This run uses the ASAP7 PDK with modified .lib files. The gates' delay, capacitance and power values were changed, so the results differ from those of the original ASAP7. The other PDK files (.lef, .gds, wire RC) are unchanged.

File: src/rtl/shifter_seq.sv
// Sequential shifter: shift/rotate ops on the held data value, advancing up to
// STEP bit positions per clock, with busy during the shift and a one-cycle done.
module shifter_seq #(
    parameter int unsigned WIDTH = 8,
    parameter int unsigned STEP  = 1,
    localparam int unsigned SW   = $clog2(WIDTH)
) (
    input  logic             clk,
    input  logic             reset,
    input  logic             start,
    input  logic [2:0]       op,
    input  logic [SW-1:0]    shamt,
    input  logic [WIDTH-1:0] d_in,
    output logic [WIDTH-1:0] d_out,
    output logic             busy,
    output logic             done
);

    localparam logic [2:0] OP_NOP   = 3'd0;
    localparam logic [2:0] OP_LOAD  = 3'd1;
    localparam logic [2:0] OP_LSL   = 3'd2;
    localparam logic [2:0] OP_LSR   = 3'd3;
    localparam logic [2:0] OP_ASR   = 3'd4;
    localparam logic [2:0] OP_ROL   = 3'd5;
    localparam logic [2:0] OP_ROR   = 3'd6;
    localparam logic [2:0] OP_CLEAR = 3'd7;

    localparam logic [1:0] S_IDLE  = 2'd0;
    localparam logic [1:0] S_SHIFT = 2'd1;
    localparam logic [1:0] S_DONE  = 2'd2;

    localparam logic [SW-1:0] STEP_W = SW'(STEP);

    logic [1:0]       state_q, state_nxt;
    logic [SW-1:0]    rem_q, rem_nxt;
    logic [2:0]       op_q, op_nxt;
    logic [WIDTH-1:0] d_nxt;
    logic [SW-1:0]    step_n;

    // One shift/rotate of v by n positions; rotates use a doubled word to wrap.
    function automatic logic [WIDTH-1:0] shift_val(input logic [2:0] o,
                                                   input logic [WIDTH-1:0] v,
                                                   input logic [SW-1:0] n);
        logic [2*WIDTH-1:0] dbl;
        dbl = {v, v};
        case (o)
            OP_LSL:  shift_val = v << n;
            OP_LSR:  shift_val = v >> n;
            OP_ASR:  shift_val = WIDTH'($signed(v) >>> n);
            OP_ROL: begin
                dbl       = dbl << n;
                shift_val = dbl[2*WIDTH-1:WIDTH];
            end
            OP_ROR: begin
                dbl       = dbl >> n;
                shift_val = dbl[WIDTH-1:0];
            end
            default: shift_val = v;
        endcase
    endfunction

    // Next-state, next-data and remaining-count logic
    always_comb begin
        state_nxt = state_q;
        rem_nxt   = rem_q;
        op_nxt    = op_q;
        d_nxt     = d_out;
        step_n    = (rem_q < STEP_W) ? rem_q : STEP_W;
        case (state_q)
            S_SHIFT: begin
                d_nxt   = shift_val(op_q, d_out, step_n);
                rem_nxt = rem_q - step_n;
                if (rem_nxt == '0) begin
                    state_nxt = S_DONE;
                end
            end
            S_IDLE, S_DONE: begin
                state_nxt = S_IDLE;
                if (start) begin
                    if ((op >= OP_LSL) && (op <= OP_ROR) && (shamt != '0)) begin
                        rem_nxt   = shamt;
                        op_nxt    = op;
                        state_nxt = S_SHIFT;
                    end else begin
                        state_nxt = S_DONE;
                        case (op)
                            OP_LOAD:  d_nxt = d_in;
                            OP_CLEAR: d_nxt = '0;
                            default:  d_nxt = d_out;
                        endcase
                    end
                end
            end
            default: begin
                state_nxt = S_IDLE;
                rem_nxt   = '0;
            end
        endcase
    end

    // State, data and status registers; status flags follow the next state
    always_ff @(posedge clk) begin
        if (reset) begin
            state_q <= S_IDLE;
            rem_q   <= '0;
            op_q    <= OP_NOP;
            d_out   <= '0;
            busy    <= 1'b0;
            done    <= 1'b0;
        end else begin
            state_q <= state_nxt;
            rem_q   <= rem_nxt;
            op_q    <= op_nxt;
            d_out   <= d_nxt;
            busy    <= (state_nxt == S_SHIFT);
            done    <= (state_nxt == S_DONE);
        end
    end

endmodule

File: config.mk
export PLATFORM = asap7
export DESIGN_NAME = shifter_seq
export DESIGN_NICKNAME = d
export VERILOG_FILES = /design/src/rtl/shifter_seq.sv
export SDC_FILE = /design/constraint.sdc
export NUM_CORES = 1
export LEC_CHECK = 0
export ABC_AREA = 1
export BUFFER_PORTS_ARGS = -buffer_cell BUFx2_ASAP7_75t_R
export CAP_MARGIN = 30
export CORE_MARGIN = 1
export CORE_UTILIZATION = 40
export CORNER = TC
export CTS_BUF_LIST = BUFx4_ASAP7_75t_R BUFx8_ASAP7_75t_R
export DETAILED_ROUTE_END_ITERATION = 7
export SYNTH_ARGS = -nofsm -noshare
export SYNTH_HDL_FRONTEND = slang
export SYNTH_SLANG_ARGS = --single-unit
export TC_NLDM_LIB_FILES = /design/modified/asap7sc7p5t_AO_RVT_TT_nldm_211120.lib /design/modified/asap7sc7p5t_INVBUF_RVT_TT_nldm_220122.lib /design/modified/asap7sc7p5t_OA_RVT_TT_nldm_211120.lib /design/modified/asap7sc7p5t_SIMPLE_RVT_TT_nldm_211120.lib /design/modified/asap7sc7p5t_SEQ_RVT_TT_nldm_220123.lib
File: constraint.sdc
# times in ps, capacitances in fF
create_clock -name clk -period 160 [get_ports clk]
set_input_delay 32 -clock clk [delete_from_list [all_inputs] [get_ports clk]]
set_output_delay 32 -clock clk [all_outputs]
set_load 0.5 [all_outputs]
File: asap7_excerpts/config.mk
# From asap7/config.mk (excerpt)
# The design's config.mk overrides what is set with ?=.
export DONT_USE_CELLS          = *x1p*_ASAP7* *xp*_ASAP7*
export DONT_USE_CELLS          += SDF* ICG*
export IO_PLACER_H             ?= M4
export IO_PLACER_V             ?= M5
export MIN_ROUTING_LAYER       ?= M2
export MIN_CLK_ROUTING_LAYER   ?= M4
export MAX_ROUTING_LAYER       ?= M7
File: asap7_excerpts/tech.lef
# From asap7/lef/asap7_tech_1x_201209.lef (excerpt)
LAYER M2
  TYPE ROUTING ;
  DIRECTION HORIZONTAL ;
  WIDTH 0.018 ;
  PITCH 0.045 0.036 ;
END M2
LAYER M3
  TYPE ROUTING ;
  DIRECTION VERTICAL ;
  PITCH 0.036 ;
  WIDTH 0.018 ;
END M3
LAYER M4
  TYPE ROUTING ;
  DIRECTION HORIZONTAL ;
  PITCH 0.048 ;
  WIDTH 0.024 ;
END M4
LAYER M5
  TYPE ROUTING ;
  DIRECTION VERTICAL ;
  PITCH 0.048 ;
  WIDTH 0.024 ;
END M5
LAYER M6
  TYPE ROUTING ;
  DIRECTION HORIZONTAL ;
  PITCH 0.064 ;
  WIDTH 0.032 ;
END M6
LAYER M7
  TYPE ROUTING ;
  DIRECTION VERTICAL ;
  PITCH 0.064 ;
  WIDTH 0.032 ;
  TYPE ROUTING ;
  DIRECTION VERTICAL ;
END M7
# From asap7/lef/asap7sc7p5t_28_R_1x_220121a.lef (excerpt)
SITE asap7sc7p5t
  CLASS CORE ;
  SIZE 0.054 BY 0.270 ;
END asap7sc7p5t
File: asap7_excerpts/setRC.tcl
# From asap7/setRC.tcl (excerpt)
# kohm/um and fF/um, for estimates until the routed wires are extracted.
set_layer_rc -layer M2 -resistance 4.62311E-02 -capacitance 1.84542E-01
set_layer_rc -layer M3 -resistance 3.63251E-02 -capacitance 1.53955E-01
set_layer_rc -layer M4 -resistance 2.03083E-02 -capacitance 1.89434E-01
set_layer_rc -layer M5 -resistance 1.93005E-02 -capacitance 1.71593E-01
set_layer_rc -layer M6 -resistance 1.18619E-02 -capacitance 1.76146E-01
set_layer_rc -layer M7 -resistance 1.25311E-02 -capacitance 1.47030E-01
set_wire_rc -signal -resistance 3.23151E-02 -capacitance 1.73323E-01
set_wire_rc -clock -resistance 5.13971E-02 -capacitance 1.44549E-01
File: asap7_excerpts/modified/cells.lib
/* modified .lib: these are not the original PDK's values */
/* An excerpt, not the whole library; the values are the modified ones that the flow read. It holds,
   for a selection of cell families, the type with the most instances after synthesis of the first
   run. Some cells of the worst setup path after synthesis of the first run are included. Delay
   tables are given for some arcs of that path, cut to the rows and columns near its slews and
   loads. Of an arc's conditions, only those that set its delay on the path are kept. The other
   tables are samples, cut to their first index points. All files have the units and conditions of
   the first. Everything else is left out. */
/* /design/modified/asap7sc7p5t_AO_RVT_TT_nldm_211120.lib (modified) */
library (asap7sc7p5t_AO_RVT_TT_nldm_211120) {
  delay_model : table_lookup;
  capacitive_load_unit (1,ff);
  leakage_power_unit : "1pW";
  time_unit : "1ps";
  voltage_unit : "1V";
  input_threshold_pct_fall : 50;
  input_threshold_pct_rise : 50;
  nom_voltage : 0.7;
  output_threshold_pct_fall : 50;
  output_threshold_pct_rise : 50;
  slew_lower_threshold_pct_fall : 10;
  slew_lower_threshold_pct_rise : 10;
  slew_upper_threshold_pct_fall : 90;
  slew_upper_threshold_pct_rise : 90;
  lu_table_template (delay_template_7x7_x1) {
    variable_1 : input_net_transition;
    variable_2 : total_output_net_capacitance;
  }
  power_lut_template (power_template_7x7_x1) {
    variable_1 : input_transition_time;
    variable_2 : total_output_net_capacitance;
  }
  cell (AOI21x1_ASAP7_75t_R) {
    area : 0.11664;
    leakage_power () {
      value : 91.4105;
    }
    pin (Y) {
      direction : output;
      function : "(!A1 * !B) + (!A2 * !B)";
      max_capacitance : 23.04;
      timing () {
        related_pin : "A2";
        timing_sense : negative_unate;
        timing_type : combinational;
        cell_rise (delay_template_7x7_x1) {
          index_1 ("5, 10, 20");
          index_2 ("0.36, 0.72, 1.44, 2.88, 5.76, 11.52, 23.04");
          values ( \
            "6.17139, 7.17738, 9.15775, 13.0789, 20.8922, 36.4813, 67.6374", \
            "7.1435, 8.13729, 10.1421, 14.0677, 21.8954, 37.49, 68.6318", \
            "8.72837, 9.88141, 12.0188, 15.972, 23.7963, 39.3887, 70.5488" \
          );
        }
      }
      internal_power () {
        related_pin : "B";
        when : "(!A1 * !A2)";
        rise_power (power_template_7x7_x1) {
          index_1 ("5, 10, 20");
          index_2 ("0.36, 0.72");
          values ( \
            "0.200389, 0.203507", \
            "0.19585, 0.199729", \
            "0.195644, 0.195595" \
          );
        }
      }
    }
    pin (A1) {
      direction : input;
      capacitance : 0.934517;
    }
    pin (A2) {
      direction : input;
      capacitance : 0.809163;
    }
    pin (B) {
      direction : input;
      capacitance : 0.952871;
    }
  }
}
/* /design/modified/asap7sc7p5t_INVBUF_RVT_TT_nldm_220122.lib (modified) */
library (asap7sc7p5t_INVBUF_RVT_TT_nldm_211120) {
  lu_table_template (delay_template_7x7_x1) {
    variable_1 : input_net_transition;
    variable_2 : total_output_net_capacitance;
  }
  cell (BUFx2_ASAP7_75t_R) {
    area : 0.0729;
    leakage_power () {
      value : 88.6769;
    }
    pin (Y) {
      direction : output;
      function : "A";
      max_capacitance : 92.16;
      timing () {
        related_pin : "A";
        timing_sense : positive_unate;
        timing_type : combinational;
        cell_rise (delay_template_7x7_x1) {
          index_1 ("5, 10, 20");
          index_2 ("1.44, 2.88, 5.76");
          values ( \
            "12.5115, 14.9611, 19.3753", \
            "13.8249, 16.223, 20.7181", \
            "16.2116, 18.6259, 23.0206" \
          );
        }
      }
    }
    pin (A) {
      direction : input;
      capacitance : 0.609078;
    }
  }
  cell (INVx1_ASAP7_75t_R) {
    area : 0.04374;
    leakage_power () {
      value : 41.4386;
    }
    pin (Y) {
      direction : output;
      function : "!A";
      max_capacitance : 46.08;
    }
    pin (A) {
      direction : input;
      capacitance : 0.613729;
    }
  }
  cell (INVx2_ASAP7_75t_R) {
    area : 0.05832;
    pin (Y) {
      direction : output;
      function : "!A";
      max_capacitance : 92.16;
      timing () {
        related_pin : "A";
        timing_sense : negative_unate;
        timing_type : combinational;
        cell_rise (delay_template_7x7_x1) {
          index_1 ("10, 20, 40");
          index_2 ("1.44, 2.88, 5.76, 11.52");
          values ( \
            "5.87834, 7.94305, 12.028, 20.144", \
            "7.8602, 10.5216, 14.7542, 22.8002", \
            "10.5569, 14.2593, 19.746, 28.1161" \
          );
        }
      }
    }
    pin (A) {
      direction : input;
      capacitance : 1.18088;
    }
  }
}
/* /design/modified/asap7sc7p5t_OA_RVT_TT_nldm_211120.lib (modified) */
library (asap7sc7p5t_OA_RVT_TT_nldm_211120) {
  lu_table_template (delay_template_7x7_x1) {
    variable_1 : input_net_transition;
    variable_2 : total_output_net_capacitance;
  }
  cell (OAI21x1_ASAP7_75t_R) {
    area : 0.11664;
    leakage_power () {
      value : 72.8442;
    }
    pin (Y) {
      direction : output;
      function : "(!A1 * !A2) + (!B)";
      max_capacitance : 46.08;
      timing () {
        related_pin : "B";
        timing_sense : negative_unate;
        timing_type : combinational;
        when : "(!A1 * A2)";
        cell_fall (delay_template_7x7_x1) {
          index_1 ("20, 40, 80, 160");
          index_2 ("0.72, 1.44, 2.88");
          values ( \
            "10.9278, 13.2055, 17.0482", \
            "14.0611, 17.1103, 22.055", \
            "18.175, 22.2994, 29.0245", \
            "23.5594, 29.0174, 37.9383" \
          );
        }
      }
    }
    pin (A1) {
      direction : input;
      capacitance : 1.33488;
    }
    pin (A2) {
      direction : input;
      capacitance : 1.143;
    }
    pin (B) {
      direction : input;
      capacitance : 1.50083;
    }
  }
}
/* /design/modified/asap7sc7p5t_SIMPLE_RVT_TT_nldm_211120.lib (modified) */
library (asap7sc7p5t_SIMPLE_RVT_TT_nldm_211120) {
  lu_table_template (delay_template_7x7_x1) {
    variable_1 : input_net_transition;
    variable_2 : total_output_net_capacitance;
  }
  power_lut_template (power_template_7x7_x1) {
    variable_1 : input_transition_time;
    variable_2 : total_output_net_capacitance;
  }
  cell (AND2x2_ASAP7_75t_R) {
    area : 0.08748;
    leakage_power () {
      value : 89.8716;
    }
    pin (Y) {
      direction : output;
      function : "(A * B)";
      max_capacitance : 92.16;
      timing () {
        related_pin : "B";
        timing_sense : positive_unate;
        timing_type : combinational;
        cell_rise (delay_template_7x7_x1) {
          index_1 ("10, 20");
          index_2 ("1.44, 2.88");
          values ( \
            "16.2023, 18.9785", \
            "18.5494, 21.3051" \
          );
        }
      }
    }
    pin (A) {
      direction : input;
      capacitance : 0.521992;
    }
    pin (B) {
      direction : input;
      capacitance : 0.568428;
    }
  }
  cell (NAND2x1_ASAP7_75t_R) {
    area : 0.08748;
    leakage_power () {
      value : 83.9367;
    }
    pin (Y) {
      direction : output;
      function : "(!A) + (!B)";
      max_capacitance : 46.08;
      timing () {
        related_pin : "A";
        timing_sense : negative_unate;
        timing_type : combinational;
        cell_rise (delay_template_7x7_x1) {
          index_1 ("5, 10");
          index_2 ("0.72, 1.44, 2.88");
          values ( \
            "8.09414, 10.4062, 14.9158", \
            "9.43215, 11.8201, 16.3146" \
          );
        }
      }
      internal_power () {
        related_pin : "B";
        rise_power (power_template_7x7_x1) {
          index_1 ("5, 10, 20");
          index_2 ("0.72, 1.44");
          values ( \
            "0.219101, 0.227817", \
            "0.210482, 0.21731", \
            "0.201955, 0.20715" \
          );
        }
      }
    }
    pin (A) {
      direction : input;
      capacitance : 1.13871;
    }
    pin (B) {
      direction : input;
      capacitance : 1.13888;
    }
  }
  cell (NOR2x1_ASAP7_75t_R) {
    area : 0.08748;
    leakage_power () {
      value : 68.1121;
    }
    pin (Y) {
      direction : output;
      function : "(!A * !B)";
      max_capacitance : 46.08;
      timing () {
        related_pin : "A";
        timing_sense : negative_unate;
        timing_type : combinational;
        cell_rise (delay_template_7x7_x1) {
          index_1 ("5, 10, 20");
          index_2 ("0.72, 1.44, 2.88");
          values ( \
            "10.1608, 13.2324, 19.2834", \
            "11.8069, 14.9027, 20.9853", \
            "14.4205, 17.8654, 23.9805" \
          );
        }
      }
    }
    pin (A) {
      direction : input;
      capacitance : 1.06144;
    }
    pin (B) {
      direction : input;
      capacitance : 1.07821;
    }
  }
  cell (OR2x2_ASAP7_75t_R) {
    area : 0.08748;
    leakage_power () {
      value : 141.175;
    }
    pin (Y) {
      direction : output;
      function : "(A) + (B)";
      max_capacitance : 92.16;
      timing () {
        related_pin : "A";
        timing_sense : positive_unate;
        timing_type : combinational;
        cell_rise (delay_template_7x7_x1) {
          index_1 ("5, 10");
          index_2 ("1.44, 2.88");
          values ( \
            "14.7652, 17.4575", \
            "16.173, 18.8781" \
          );
        }
      }
    }
    pin (A) {
      direction : input;
      capacitance : 0.445911;
    }
    pin (B) {
      direction : input;
      capacitance : 0.458272;
    }
  }
  cell (XNOR2x2_ASAP7_75t_R) {
    area : 0.16038;
    leakage_power () {
      value : 125.365;
    }
    pin (Y) {
      direction : output;
      function : "(A * B) + (!A * !B)";
      max_capacitance : 92.16;
      timing () {
        related_pin : "A";
        timing_sense : positive_unate;
        timing_type : combinational;
        when : "B";
        cell_rise (delay_template_7x7_x1) {
          index_1 ("5, 10");
          index_2 ("1.44, 2.88");
          values ( \
            "20.1097, 23.5035", \
            "21.17, 24.5633" \
          );
        }
      }
    }
    pin (A) {
      direction : input;
      capacitance : 0.84621;
    }
    pin (B) {
      direction : input;
      capacitance : 0.818103;
    }
  }
}
/* /design/modified/asap7sc7p5t_SEQ_RVT_TT_nldm_220123.lib (modified) */
library (asap7sc7p5t_SEQ_RVT_TT_nldm_220123) {
  lu_table_template (delay_template_7x7) {
    variable_1 : input_net_transition;
    variable_2 : total_output_net_capacitance;
  }
  power_lut_template (passive_power_template_7x1) {
    variable_1 : input_transition_time;
  }
  cell (DFFHQNx1_ASAP7_75t_R) {
    area : 0.2916;
    leakage_power () {
      value : 209.061;
    }
    pin (QN) {
      direction : output;
      function : "IQN";
      max_capacitance : 46.08;
      timing () {
        related_pin : "CLK";
        timing_sense : non_unate;
        timing_type : rising_edge;
        cell_fall (delay_template_7x7) {
          index_1 ("5, 10");
          index_2 ("0.72, 1.44, 2.88, 5.76");
          values ( \
            "37.6791, 42.0222, 48.9243, 59.2381", \
            "39.1223, 43.4642, 50.367, 60.6811" \
          );
        }
      }
    }
    pin (CLK) {
      direction : input;
      capacitance : 0.531704;
      internal_power () {
        when : "(!D * !QN)";
        fall_power (passive_power_template_7x1) {
          index_1 ("5, 10, 20");
          values ( \
            "0.487761, 0.484844, 0.47983" \
          );
        }
      }
    }
    pin (D) {
      direction : input;
      capacitance : 0.625881;
    }
    ff (IQN,IQNN) {
      clocked_on : "CLK";
      next_state : "!D";
    }
  }
}
The following results are with the modified .lib, not the original.
== Word level (Yosys, flattened, before mapping) ==
Index checks and enable logic that the tools add are counted.

* Flip-flop bits (word level): 18
* Output and inout bits: 10
* Word-level logic and storage cells: 54

* Add/subtract/negate cells: 1
* Magnitude comparators: 3
* Equal/unequal tests: 16
* Shifts and indexed selects: 5
* Mux-type cells: 13
* Reduce and logical (&&, ||, !) cells: 10

{| class="wikitable"
|+ Operators by type and width
! cell !! count
|-
| 8-bit one-hot mux with 5 select lines || 1
|-
| 8-bit one-hot mux with 2 select lines || 2
|-
| 8-bit two-way mux || 2
|-
| 16-bit by 3-bit << shifter with 16-bit output || 1
|-
| 16-bit by 3-bit >> shifter with 8-bit output || 1
|-
| 3-bit == test (second input constant) || 4
|-
| 3-bit two-way mux || 3
|-
| 8-bit by 3-bit << shifter with 8-bit output || 1
|-
| 8-bit by 3-bit >> shifter with 8-bit output || 1
|-
| 8-bit by 3-bit >>> shifter with 8-bit output || 1
|-
| 3-bit by 2-bit == test with 1-bit output (second input constant) || 2
|-
| 2-bit two-way mux || 3
|-
| 2-bit != test (second input constant) || 3
|-
| 6-bit by 1-bit != test with 1-bit output (second input constant) || 1
|-
| 3-bit one-hot mux with 2 select lines || 1
|-
| 5-bit AND reduction || 1
|-
| 2-bit by 1-bit == test with 1-bit output (second input constant) || 2
|-
| 2-bit == test (second input constant) || 2
|-
| 2-bit one-hot mux with 2 select lines || 1
|-
| 3-bit by 1-bit == test with 1-bit output (second input constant) || 1
|-
| 3-bit by 2-bit >= comparator with 1-bit output (second input constant) || 1
|-
| 3-bit <= comparator (second input constant) || 1
|-
| 3-bit logical NOT || 1
|-
| 3-bit by 1-bit < comparator with 1-bit output (second input constant) || 1
|-
| 9 further kinds || 10
|}

== Longest topological paths before layout ==
Gate-level depths: netlist of the first run.

* Depth after elaboration: 7
* Mapped depth: 9
* Depth with buffers taken out: 9

== Worst setup path before layout of the first run ==
No wires, ideal clock.

* Kind: register to register
* From: reg op_q[1]
* To: reg d_out[0]
* Setup time: 16.8 ps
* Arrival: 154.5 ps
* Required time: 143.2 ps
* Path slack: -11.3 ps
* Stages on the path, launching flop included: 9
* Path through: DFFHQNx1 -> INVx2 -> AND2x2 -> INVx1 -> AOI21x1 -> INVx1 -> AOI21x1 -> OAI21x1 -> AOI21x1

* Longest elaborated chain between the ends: 3
* Elaborated cells between the ends (all ways): 9
* Those cells by class: 6 x eq/ne; 2 x mux; 1 x reduce/logical

{| class="wikitable"
|+ RTL lines
! what !! RTL line !! RTL
|-
| from (decl) || 36 || <nowiki>logic [2:0] op_q, op_nxt;</nowiki>
|-
| from (signal assigned) || 113 || <nowiki>op_q <= op_nxt;</nowiki>
|-
| 3-bit == test (tied with other cells) || -- ||
|-
| 8-bit one-hot mux with 5 select lines or 6-bit by 1-bit != test with 1-bit output (tied branches) || -- ||
|-
| 8-bit one-hot mux with 2 select lines or 5-bit AND reduction (tied branches) || -- ||
|-
| to (signal assigned) || 114 || <nowiki>d_out <= d_nxt;</nowiki>
|-
| to (decl) || 14 || <nowiki>output logic [WIDTH-1:0] d_out,</nowiki>
|}

Parallel ways exist; a longest one is shown, timed or not.
A chain may end at the register's enable or synchronous reset.

== Worst setup path after layout of the first run ==
* From: reg op_q[2]
* To: reg d_out[1]

Same word-level chain as after synthesis.

== Use of the excerpt's cells after synthesis of the first run ==
{| class="wikitable"
|+ Instances and area
! cell type !! count !! area of all instances (µm²)
|-
| AOI21x1 || 45 || 5.249
|-
| INVx1 || 31 || 1.356
|-
| DFFHQNx1 || 16 || 4.666
|-
| NAND2x1 || 16 || 1.400
|-
| AND2x2 || 12 || 1.050
|-
| NOR2x1 || 4 || 0.350
|-
| OAI21x1 || 3 || 0.350
|-
| OR2x2 || 3 || 0.262
|-
| BUFx2 || 3 || 0.219
|-
| INVx2 || 3 || 0.175
|-
| XNOR2x2 || 1 || 0.160
|-
| other types (10) || 33 || 4.024
|-
| total || 170 || 19.260
|}

== Worst setup path after synthesis of the first run, arc by arc ==
No wires, ideal clock.

* Kind: register to register
* Launch clock arrival: 0.0 ps

{| class="wikitable"
|+ Arcs
! cell type !! arc !! transitions !! slew at the input (ps) !! output load (fF) !! arc delay (ps)
|-
| DFFHQNx1 || CLK to QN || rise to fall || 0.0 || 2.82 || 47.2
|-
| INVx2 || A to Y || fall to rise || 28.7 || 3.46 || 13.1
|-
| AND2x2 || B to Y || rise to rise || 15.5 || 2.23 || 19.0
|-
| INVx1 || A to Y || rise to fall || 12.1 || 0.81 || 6.1
|-
| AOI21x1 || A2 to Y || fall to rise || 6.3 || 1.76 || 10.3
|-
| INVx1 || A to Y || rise to fall || 16.7 || 1.50 || 8.9
|-
| AOI21x1 || A2 to Y || fall to rise || 10.0 || 7.16 || 25.7
|-
| OAI21x1 || B to Y || rise to fall || 47.3 || 0.81 || 15.2
|-
| AOI21x1 || A2 to Y || fall to rise || 16.5 || 0.63 || 9.0
|}

* Arrival: 154.5 ps
* Required time: 143.2 ps
* Path slack: -11.3 ps

The following results are with the modified .lib, not the original.
==> flow_metrics.env, run 1 <==
export IMPL_cts_num_sinks=16
export IMPL_tightestPinTransition_ps=57.3
export IMPL_viasPerCell=5.74
export IMPL_max_cap_violations=0
export IMPL_ir_drop_mv=4.52
export IMPL_cp_start_kind="flip-flop"
export IMPL_die_area_sq_um=79.9
export IMPL_power_density_mw_per_mm2=16300
export IMPL_critPathSlowestCell="DFFHQNx1"
export IMPL_initial_core_util_pct=41.3
export IMPL_synth_cells=170
export IMPL_root_buffer="BUFx4"
export IMPL_cp_common_cell="AOI21x1"
export IMPL_hold_viol=0
export IMPL_async_flop_share_pct=0
export IMPL_clkTransAtPathRegs_ps=16
export IMPL_ys_seq_area_share_pct=24.2
export IMPL_yosysTopAreaCell="AOI21x1"
export IMPL_numCtsBuffers=3
export IMPL_clock_path_buffers=2
export IMPL_route_detailed_drc=0
export IMPL_yosys_top_cells_count="45 x AOI21x1, 31 x INVx1, 16 x DFFHQNx1, 16 x NAND2x1, 12 x AND2x2"
export IMPL_crit_required_ps=193
export IMPL_grt_pass1_wl_um=677
export IMPL_yosysMostFrequentCell="AOI21x1"
export IMPL_slew_violations=0
export IMPL_num_vias=1608
export IMPL_drt_initial_drc_count=2
export IMPL_design_area_sq_um=26.5
export IMPL_status="finished clean"
export IMPL_netlist_area_sq_um=19.3
export IMPL_fmax_ghz=6.38
export IMPL_io_buffers=26
export IMPL_io_pins=27
export IMPL_diodes=0
export IMPL_yosysUniqueCellTypes=21
export IMPL_synth_top_area_share_pct=27.3
export IMPL_antenna_left=0
export IMPL_arrival_ps=190
export IMPL_cp_cell_sequence="INVx1 -> AND2x2 -> AOI21x1 -> BUFx6f -> OAI21x1 -> AOI21x1 -> AOI211x1"
export IMPL_fin_crit_ps=157
export IMPL_htree_levels=1
export IMPL_final_nets=248
export IMPL_die_h_um=8.94
export IMPL_grtUsageTotal_pct=6.66
export IMPL_rsz0062_at_grt="yes"
export IMPL_hold_slack_ps=7.46
export IMPL_wl_per_cell_um=1.43
export IMPL_place_area_sq_um=25.1
export IMPL_core_sq_um=46.7
export IMPL_critPathTopFamily="flip-flops"
export IMPL_yosys_most_used_dff="DFFHQNx1"
export IMPL_die_x_um=8.94
export IMPL_cpPeakStageDelay_ps=51
export IMPL_synthTopCellsByArea="AOI21x1 27%, DFFHQNx1 24%, NAND2x1 7.3%"
export IMPL_syn_nets=187
export IMPL_setup_violations=0
export IMPL_num_rows=25
export IMPL_area_growth_pct=37.4
export IMPL_fin_worst_skew_ps=1.64
export IMPL_timing_final_crit_share_pct=97.9
export IMPL_cts_tree="built"
export IMPL_grt_pass1_vias=1638
export IMPL_place_hpwl_um=333
export IMPL_grt_max_degree=16
export IMPL_finalPower_mw=0.432
export IMPL_slew_headroom_pct=82.1
export IMPL_synth_avg_cell_area_sq_um=0.113
export IMPL_critPathBufInv=2
export IMPL_ys_ff_latch=16
export IMPL_wirelength_um=399
export IMPL_dp_cells=270
export IMPL_end_kind="flip-flop"
export IMPL_worst_path_max_fanout=6
export IMPL_grt_ovfl_total=0
export IMPL_place_gp_congestion=0.519
export IMPL_p_leak_nw=17.5
export IMPL_drive_above_1_share_pct=40.9
export IMPL_min_path_type="in2reg"
export IMPL_n_fill_cell=286
export IMPL_yosys_warnings=1
export IMPL_utilization_pct=56.7
export IMPL_drt_pass1_iter_count=2
export IMPL_fin_cells=280
export IMPL_clock_latency_ps=37
export IMPL_criticalPathCategory="reg2reg"
-- metal layers --
layer  GRT usage, %  routed length [um]  vias up
M2             14.0                 151      849
M4             2.15                  38       11
M3             13.8                 197       70
M6                0                   0        0
M1                -                   -      678
M5             2.31                  12        0
M7                0                   0        -
-- cell families after synthesis --
family                 share of synthesized area (%)
AO/OA/AOI/OAI                                   43.6
XOR/XNOR                                       0.833
buffers and inverters                           9.92
AND/OR/NAND/NOR                                 21.4
flip-flops                                      24.2
-- registers in the layout, summed over array words and instances, names as in the netlist --
signal   cells
state_q      1
d_out        8
rem_q        3
op_q         3
done         1
-- per-stage QoR --
step | setup WS (ps) | setup TNS [ps]
after global placement | -4.98 | -28.4
after detailed placement | -7.81 | -51.4
after floorplan | -9.25 | -42.0
after CTS | -0.300 | -0.300
after global routing | -3.05 | -11.6
final | 3.34 | 0
-- layout by cell type, fill, tap and decap left out, types with 6 or more instances in the layout --
cell      Yosys  final
DFFHQNx1     16     16
AOI21x1      45     45
BUFx3         1     28
AND3x1        7      6
NAND2x1      16     14
BUFx6f        0      7
AO21x1        8      8
INVx1        31     30
AOI211x1      7      7
BUFx2         3     25
AND2x2       12     11
-- final cells by class --
class                           count  area [sq um]  share of cell area [%]
Clock buffer                        4         0.481                    1.82
Inverter                           35          1.63                    6.17
Multi-Input combinational cell    115          12.9                    48.9
Sequential cell                    16          4.67                    17.6
Tap cell                           50          1.46                    5.51
Timing Repair Buffer               60          5.29                    20.0
-- tightest hold or removal path: stages --
cell,delay (ps)
BUFx2,11
AOI21x1,7
AOI21x1,6
-- timing repair --
| action | in CTS | in global routing |
|---|---|---|
| endpoints found under the setup margin | 8 | 11 |
| gates resized for setup | 3 | 3 |
| pin swaps | 4 | 2 |
| setup buffers | 4 | 4 |
| hold buffers | 0 | 0 |
-- power by group --
part	internal (mW)	switching (mW)	total [mW]	leakage, nW
sequential	0.113	0.00746	0.121	3.26
combinational	0.101	0.0837	0.185	13.8
clock	0.0814	0.0453	0.127	0.388
total	0.296	0.136	0.432	17.5
-- worst paths after layout --
kind / from / to / slack, ps / cells after the start
worst max-delay path: op_q[2]$_SDFFE_PP0P_ / d_out[1]$_SDFFE_PP0P_ / 3 / 7
worst min-delay path: d_in[7] / d_out[7]$_SDFFE_PP0P_ / 7 / 3
worst max register to register: op_q[2]$_SDFFE_PP0P_ / d_out[1]$_SDFFE_PP0P_ / 3 / 7
worst min register to register: d_out[4]$_SDFFE_PP0P_ / d_out[4]$_SDFFE_PP0P_ / 51 / 3
No activity file was read; power rests on OpenSTA's default activity.
==> run 2: changes to the inputs <==
--- a/config.mk
+++ b/config.mk
@@ -9,7 +9,7 @@
 export BUFFER_PORTS_ARGS = -buffer_cell BUFx2_ASAP7_75t_R
 export CAP_MARGIN = 30
 export CORE_MARGIN = 1
-export CORE_UTILIZATION = 40
+export CORE_UTILIZATION = 23
 export CORNER = TC
 export CTS_BUF_LIST = BUFx4_ASAP7_75t_R BUFx8_ASAP7_75t_R
 export DETAILED_ROUTE_END_ITERATION = 7
==> constraint.sdc (replaced) <==
# times in ps, capacitances in fF
create_clock -name clk -period 160 [get_ports clk]
set_input_delay 40 -clock clk [delete_from_list [all_inputs] [get_ports clk]]
set_output_delay 40 -clock clk [all_outputs]
set_load 0.5 [all_outputs]
The following results are with the modified .lib, not the original.
==> run 2 against run 1 <==
Against the previous run:
- the run now ends with negative setup slack unresolved
- worst hold slack improved by 8.4 ps
- cell count increased by 6.1%
- non-clock buffer count grew 2
- utilization is 23 points lower
- highest routed layer unchanged
- routed wire length is 2.0% higher
- largest cell class unchanged
- critical endpoint is now busy
- first-iteration DRC count grew to 4.0 times the previous value
==> flow_metrics.env, run 2 (same netlist as run 1, synthesis figures left out) <==
export IMPL_arrival_ps=123
export IMPL_place_hpwl_um=337
export IMPL_root_buffer="BUFx4"
export IMPL_clock_path_buffers=2
export IMPL_drive_above_1_share_pct=41.1
export IMPL_hold_viol=0
export IMPL_max_cap_violations=0
export IMPL_antenna_left=0
export IMPL_cp_common_cell="BUFx6f"
export IMPL_r2r_end="d_out[0]$_SDFFE_PP0P_"
export IMPL_cts_tree="built"
export IMPL_regMostFlops="d_out"
export IMPL_fin_cells=297
export IMPL_power_density_mw_per_mm2=14800
export IMPL_violations="negative setup slack"
export IMPL_grtUsageTotal_pct=4.15
export IMPL_cts_num_sinks=16
export IMPL_cp_endpoint="busy"
export IMPL_holdBufCountCts=0
export IMPL_cp_cell_sequence="INVx3 -> BUFx6f -> BUFx6f"
export IMPL_end_kind="primary output"
export IMPL_io_pins=27
export IMPL_io_buffers=26
export IMPL_timing_final_crit_share_pct=102
export IMPL_crit_required_ps=120
export IMPL_top_regs="d_out x8, op_q x3, rem_q x3"
export IMPL_startpoint="state_q[0]$_SDFF_PP0_"
export IMPL_slew_headroom_pct=82.4
export IMPL_drt_initial_drc_count=8
export IMPL_final_nets=250
export IMPL_setup_tns_ps=-12.9
export IMPL_tightestPinTransition_ps=56.3
export IMPL_largest_reg_flops=8
export IMPL_htree_levels=1
export IMPL_place_ws_ps=-20.1
export IMPL_area_growth_pct=41.3
export IMPL_fin_worst_skew_ps=1.15
export IMPL_die_h_um=11.2
export IMPL_num_rows=33
export IMPL_r2r_cells=9
export IMPL_die_x_um=11.2
export IMPL_clkTransAtPathRegs_ps=15
export IMPL_fmax_ghz=6.12
export IMPL_wirelength_um=407
export IMPL_status="finished, violations left"
export IMPL_rsz0062_at_grt="yes"
export IMPL_slew_violations=0
export IMPL_place_gp_congestion=0.517
export IMPL_core_sq_um=80.8
export IMPL_die_area_sq_um=124
export IMPL_cp_start_kind="flip-flop"
export IMPL_initial_core_util_pct=23.8
export IMPL_setup_ws_ps=-3.36
export IMPL_num_vias=1589
export IMPL_critPathSlowestCell="DFFHQNx1"
export IMPL_ir_drop_mv=6.01
export IMPL_min_path_type="in2reg"
export IMPL_n_fill_cell=399
export IMPL_grt_pass1_wl_um=668
export IMPL_grt_ovfl_total=0
export IMPL_cpPeakStageDelay_ps=51
export IMPL_worst_path_max_fanout=4
export IMPL_grt_max_degree=16
export IMPL_diodes=0
export IMPL_layout_common_cells="45 x AOI21x1, 29 x INVx1, 28 x BUFx3, 25 x BUFx2, 16 x DFFHQNx1"
export IMPL_grt_pass1_vias=1512
export IMPL_dp_cells=288
export IMPL_viasPerCell=5.35
export IMPL_setup_violations=8
export IMPL_p_leak_nw=17.9
export IMPL_criticalPathCategory="reg2out"
export IMPL_numCtsBuffers=3
export IMPL_final_common_cell="AOI21x1"
export IMPL_clock_latency_ps=37
export IMPL_fin_crit_ps=163
export IMPL_ff2ff_setup_slack_ps=-2
export IMPL_wl_per_cell_um=1.37
export IMPL_drt_pass1_iter_count=2
export IMPL_route_detailed_drc=0
export IMPL_r2r_start="op_q[2]$_SDFFE_PP0P_"
[run 2: cell type report]
cell class | instances | area [sq um] | share of cell area (%)
clock buffers | 3 | 0.306 | 1.12
flip-flops and latches | 16 | 4.67 | 17.1
repair buffers | 62 | 5.58 | 20.5
inverters | 35 | 1.65 | 6.05
multi-input cells | 115 | 13.1 | 48.1
well taps | 66 | 1.92 | 7.07
[run 2: worst max-delay path, delay by kind of cell, from the launching register on]
family / cells / cell delay, ps
flip-flops: 1 / 51
buffers and inverters: 3 / 35
[run 2: worst min path at each step]
stage	startpoint	endpoint	slack (ps)	cells past startpoint
final	op[2]	op_q[2]$_SDFFE_PP0P_	16	3
after global routing	op[2]	op_q[2]$_SDFFE_PP0P_	16	3
after CTS	op[2]	op_q[2]$_SDFFE_PP0P_	16	3
after detailed placement	d_out[3]$_SDFFE_PP0P_	d_out[3]$_SDFFE_PP0P_	52	3
after global placement	d_out[2]$_SDFFE_PP0P_	d_out[2]$_SDFFE_PP0P_	51	3
after floorplan	op[0]	op_q[0]$_SDFFE_PP0P_	41	2
[run 2: report_power, final]
part           switching (mW)  total (mW)  internal [mW]
combinational          0.0839       0.189          0.105
sequential            0.00701       0.120          0.113
clock                  0.0416      0.0924         0.0508
total                   0.133       0.402          0.269
[run 2: metrics by stage]
stage / hold slack [ps] / util, % / total power, mW / area (sq um)
6_report: 15.9 / 33.7 / 0.402 / 27.2
3_5_place_dp: 51.5 / 31.9 / 0.298 / 25.8
5_1_grt: 16.3 / 33.7 / 0.415 / 27.2
4_1_cts: 15.7 / 33.1 / 0.398 / 26.7
2_1_floorplan: 40.7 / - / 0.229 / 19.4
3_3_place_gp: 51.2 / 31.9 / 0.298 / 25.8
[run 2: what timing repair did]
item	4_1_cts	5_1_grt
hold endpoints to repair	0	0
pin swaps	5	0
gates cloned	0	0
setup buffers	5	2
setup endpoints to repair	11	14
gates resized for setup	5	5
[run 2: routing by layer]
layer	GRT usage, %	wire length [um]	vias up
M7	0	0	-
M1	-	-	681
M2	9.45	171	834
M4	1.63	32	10
M6	0	0	0
M5	0.814	7	0
M3	8.22	196	64
==> run 3: changes to the inputs <==
--- a/config.mk
+++ b/config.mk
@@ -9,10 +9,11 @@
 export BUFFER_PORTS_ARGS = -buffer_cell BUFx2_ASAP7_75t_R
 export CAP_MARGIN = 30
 export CORE_MARGIN = 1
-export CORE_UTILIZATION = 23
+export CORE_UTILIZATION = 45
 export CORNER = TC
 export CTS_BUF_LIST = BUFx4_ASAP7_75t_R BUFx8_ASAP7_75t_R
 export DETAILED_ROUTE_END_ITERATION = 7
+export PLACE_DENSITY = 0.7
 export SYNTH_ARGS = -nofsm -noshare
 export SYNTH_HDL_FRONTEND = slang
 export SYNTH_SLANG_ARGS = --single-unit
The following results are with the modified .lib, not the original.
==> run 3 against run 2 <==
Against the previous run:
- the flow still finishes with violations (negative setup slack)
- critical path depth is the same
- total power is 7.4% higher
- routed wire length rose by 3.4%
- first-iteration DRC count increased by 130%
- fmax hardly changed
- via count increased by 3.5%
- global-route usage grew 3.8 points
- combinational power hardly changed
- largest power group unchanged
==> flow_metrics.env, run 3 (same netlist as run 1, synthesis figures left out) <==
export IMPL_status="finished, violations left"
export IMPL_violations="negative setup slack"
export IMPL_viasPerCell=5.91
export IMPL_clock_path_buffers=2
export IMPL_io_pins=27
export IMPL_setup_violations=1
export IMPL_ir_drop_mv=5.60
export IMPL_ff2ff_setup_slack_ps=1
export IMPL_numCtsBuffers=3
export IMPL_p_leak_nw=17.9
export IMPL_drt_initial_drc_count=18
export IMPL_grtUsageTotal_pct=7.91
export IMPL_end_kind="primary output"
export IMPL_drt_pass1_iter_count=2
export IMPL_drive_above_1_share_pct=40.9
export IMPL_place_hpwl_um=352
export IMPL_wirelength_um=421
export IMPL_final_nets=250
export IMPL_hold_viol=0
export IMPL_layout_common_cells="45 x AOI21x1, 29 x INVx1, 29 x BUFx3, 24 x BUFx2, 16 x DFFHQNx1"
export IMPL_n_fill_cell=220
export IMPL_timing_final_crit_share_pct=102
export IMPL_clock_latency_ps=37
export IMPL_max_cap_violations=0
export IMPL_antenna_left=0
export IMPL_r2r_cells=10
export IMPL_htree_levels=1
export IMPL_crit_required_ps=120
export IMPL_diodes=0
export IMPL_slew_violations=0
export IMPL_die_area_sq_um=73.0
export IMPL_final_common_cell="AOI21x1"
export IMPL_io_buffers=26
export IMPL_regMostFlops="d_out"
export IMPL_cts_tree="built"
export IMPL_min_path_cells=3
export IMPL_cp_start_kind="flip-flop"
export IMPL_die_h_um=8.54
export IMPL_place_gp_congestion=0.538
export IMPL_cts_num_sinks=16
export IMPL_largest_reg_flops=8
export IMPL_grt_pass1_vias=1705
export IMPL_holdBufCountCts=0
export IMPL_route_detailed_drc=0
export IMPL_min_path_type="in2reg"
export IMPL_fmax_ghz=6.12
export IMPL_die_x_um=8.54
export IMPL_r2r_start="op_q[1]$_SDFFE_PP0P_"
export IMPL_power_density_mw_per_mm2=16300
export IMPL_setup_tns_ps=-3.48
export IMPL_dp_cells=265
export IMPL_fin_crit_ps=163
export IMPL_grt_ovfl_total=0
export IMPL_fin_cells=278
export IMPL_top_regs="d_out x8, op_q x3, rem_q x3"
export IMPL_root_buffer="BUFx4"
export IMPL_wl_per_cell_um=1.51
export IMPL_arrival_ps=123
export IMPL_rsz0062_at_grt="yes"
export IMPL_clkTransAtPathRegs_ps=16
export IMPL_initial_core_util_pct=47.9
export IMPL_core_sq_um=40.2
export IMPL_setup_ws_ps=-3.48
export IMPL_hold_path_startpoint="d_in[7]"
export IMPL_fin_worst_skew_ps=1.84
export IMPL_num_rows=23
export IMPL_num_vias=1644
export IMPL_worst_path_max_fanout=4
export IMPL_criticalPathCategory="reg2out"
export IMPL_utilization_pct=66.0
export IMPL_startpoint="state_q[0]$_SDFF_PP0_"
export IMPL_slew_headroom_pct=83.2
export IMPL_area_growth_pct=37.9
export IMPL_grt_pass1_wl_um=724
export IMPL_tightestPinTransition_ps=53.8
export IMPL_grt_max_degree=16
run 3: changes by cell type in the layout (fill, tap and decap cells not counted):
cell    delta
BUFx3      +1
AND3x4     -2
BUFx8      +1
AND3x2     +1
AND2x2     +1
AND3x1     +1
BUFx2      -1
AND2x4     -1
run 3: worst max-delay path: stages (launching register included):
cell and delay (ps):
DFFHQNx1 51, INVx3 10, BUFx6f 14, BUFx6f 11
run 3: layout make-up:
class	count	area [sq um]	share of cell area (%)
clock buffer	4	0.481	1.81
inverter	35	1.65	6.21
multi-input combinational	115	12.8	48.3
sequential	16	4.67	17.6
tap	46	1.34	5.05
timing repair buffer	62	5.60	21.1
run 3: layer usage:
layer	share of wire (%)	wire length [um]	GRT usage (%)
M4	8.3	35	2.42
M7	0	0	0
M2	36	150	15.6
M3	52	220	17.6
M5	3.6	15	2.48
M6	0	0	0
run 3: worst paths after layout:
kind	endpoint
max	busy
min	d_out[7]$_SDFFE_PP0P_
max reg2reg	d_out[5]$_SDFFE_PP0P_
min reg2reg	d_out[3]$_SDFFE_PP0P_
run 3: metrics by stage:
stage               cell area [sq um]  hold WS [ps]  power, mW  setup slack (ps)
floorplan                        19.4          40.7      0.229             -9.25
global placement                 25.0          49.9      0.292             -13.2
detailed placement               25.0          50.7      0.296             -18.9
CTS                              26.2          16.6      0.428             -2.61
global route                     26.6          16.4      0.444             -6.57
finish                           26.6          15.8      0.432             -3.48
run 3: timing repair:
item / in CTS / in global routing
gates resized for setup: 5 / 3
setup buffers: 6 / 4
pin swaps: 4 / 0
hold endpoints to repair: 0 / 0
setup endpoints to repair: 8 / 11
run 3: power by group:
part	switching [mW]	total (mW)	internal [mW]
sequential	0.00737	0.121	0.113
clock	0.0432	0.125	0.0814
combinational	0.0844	0.186	0.102
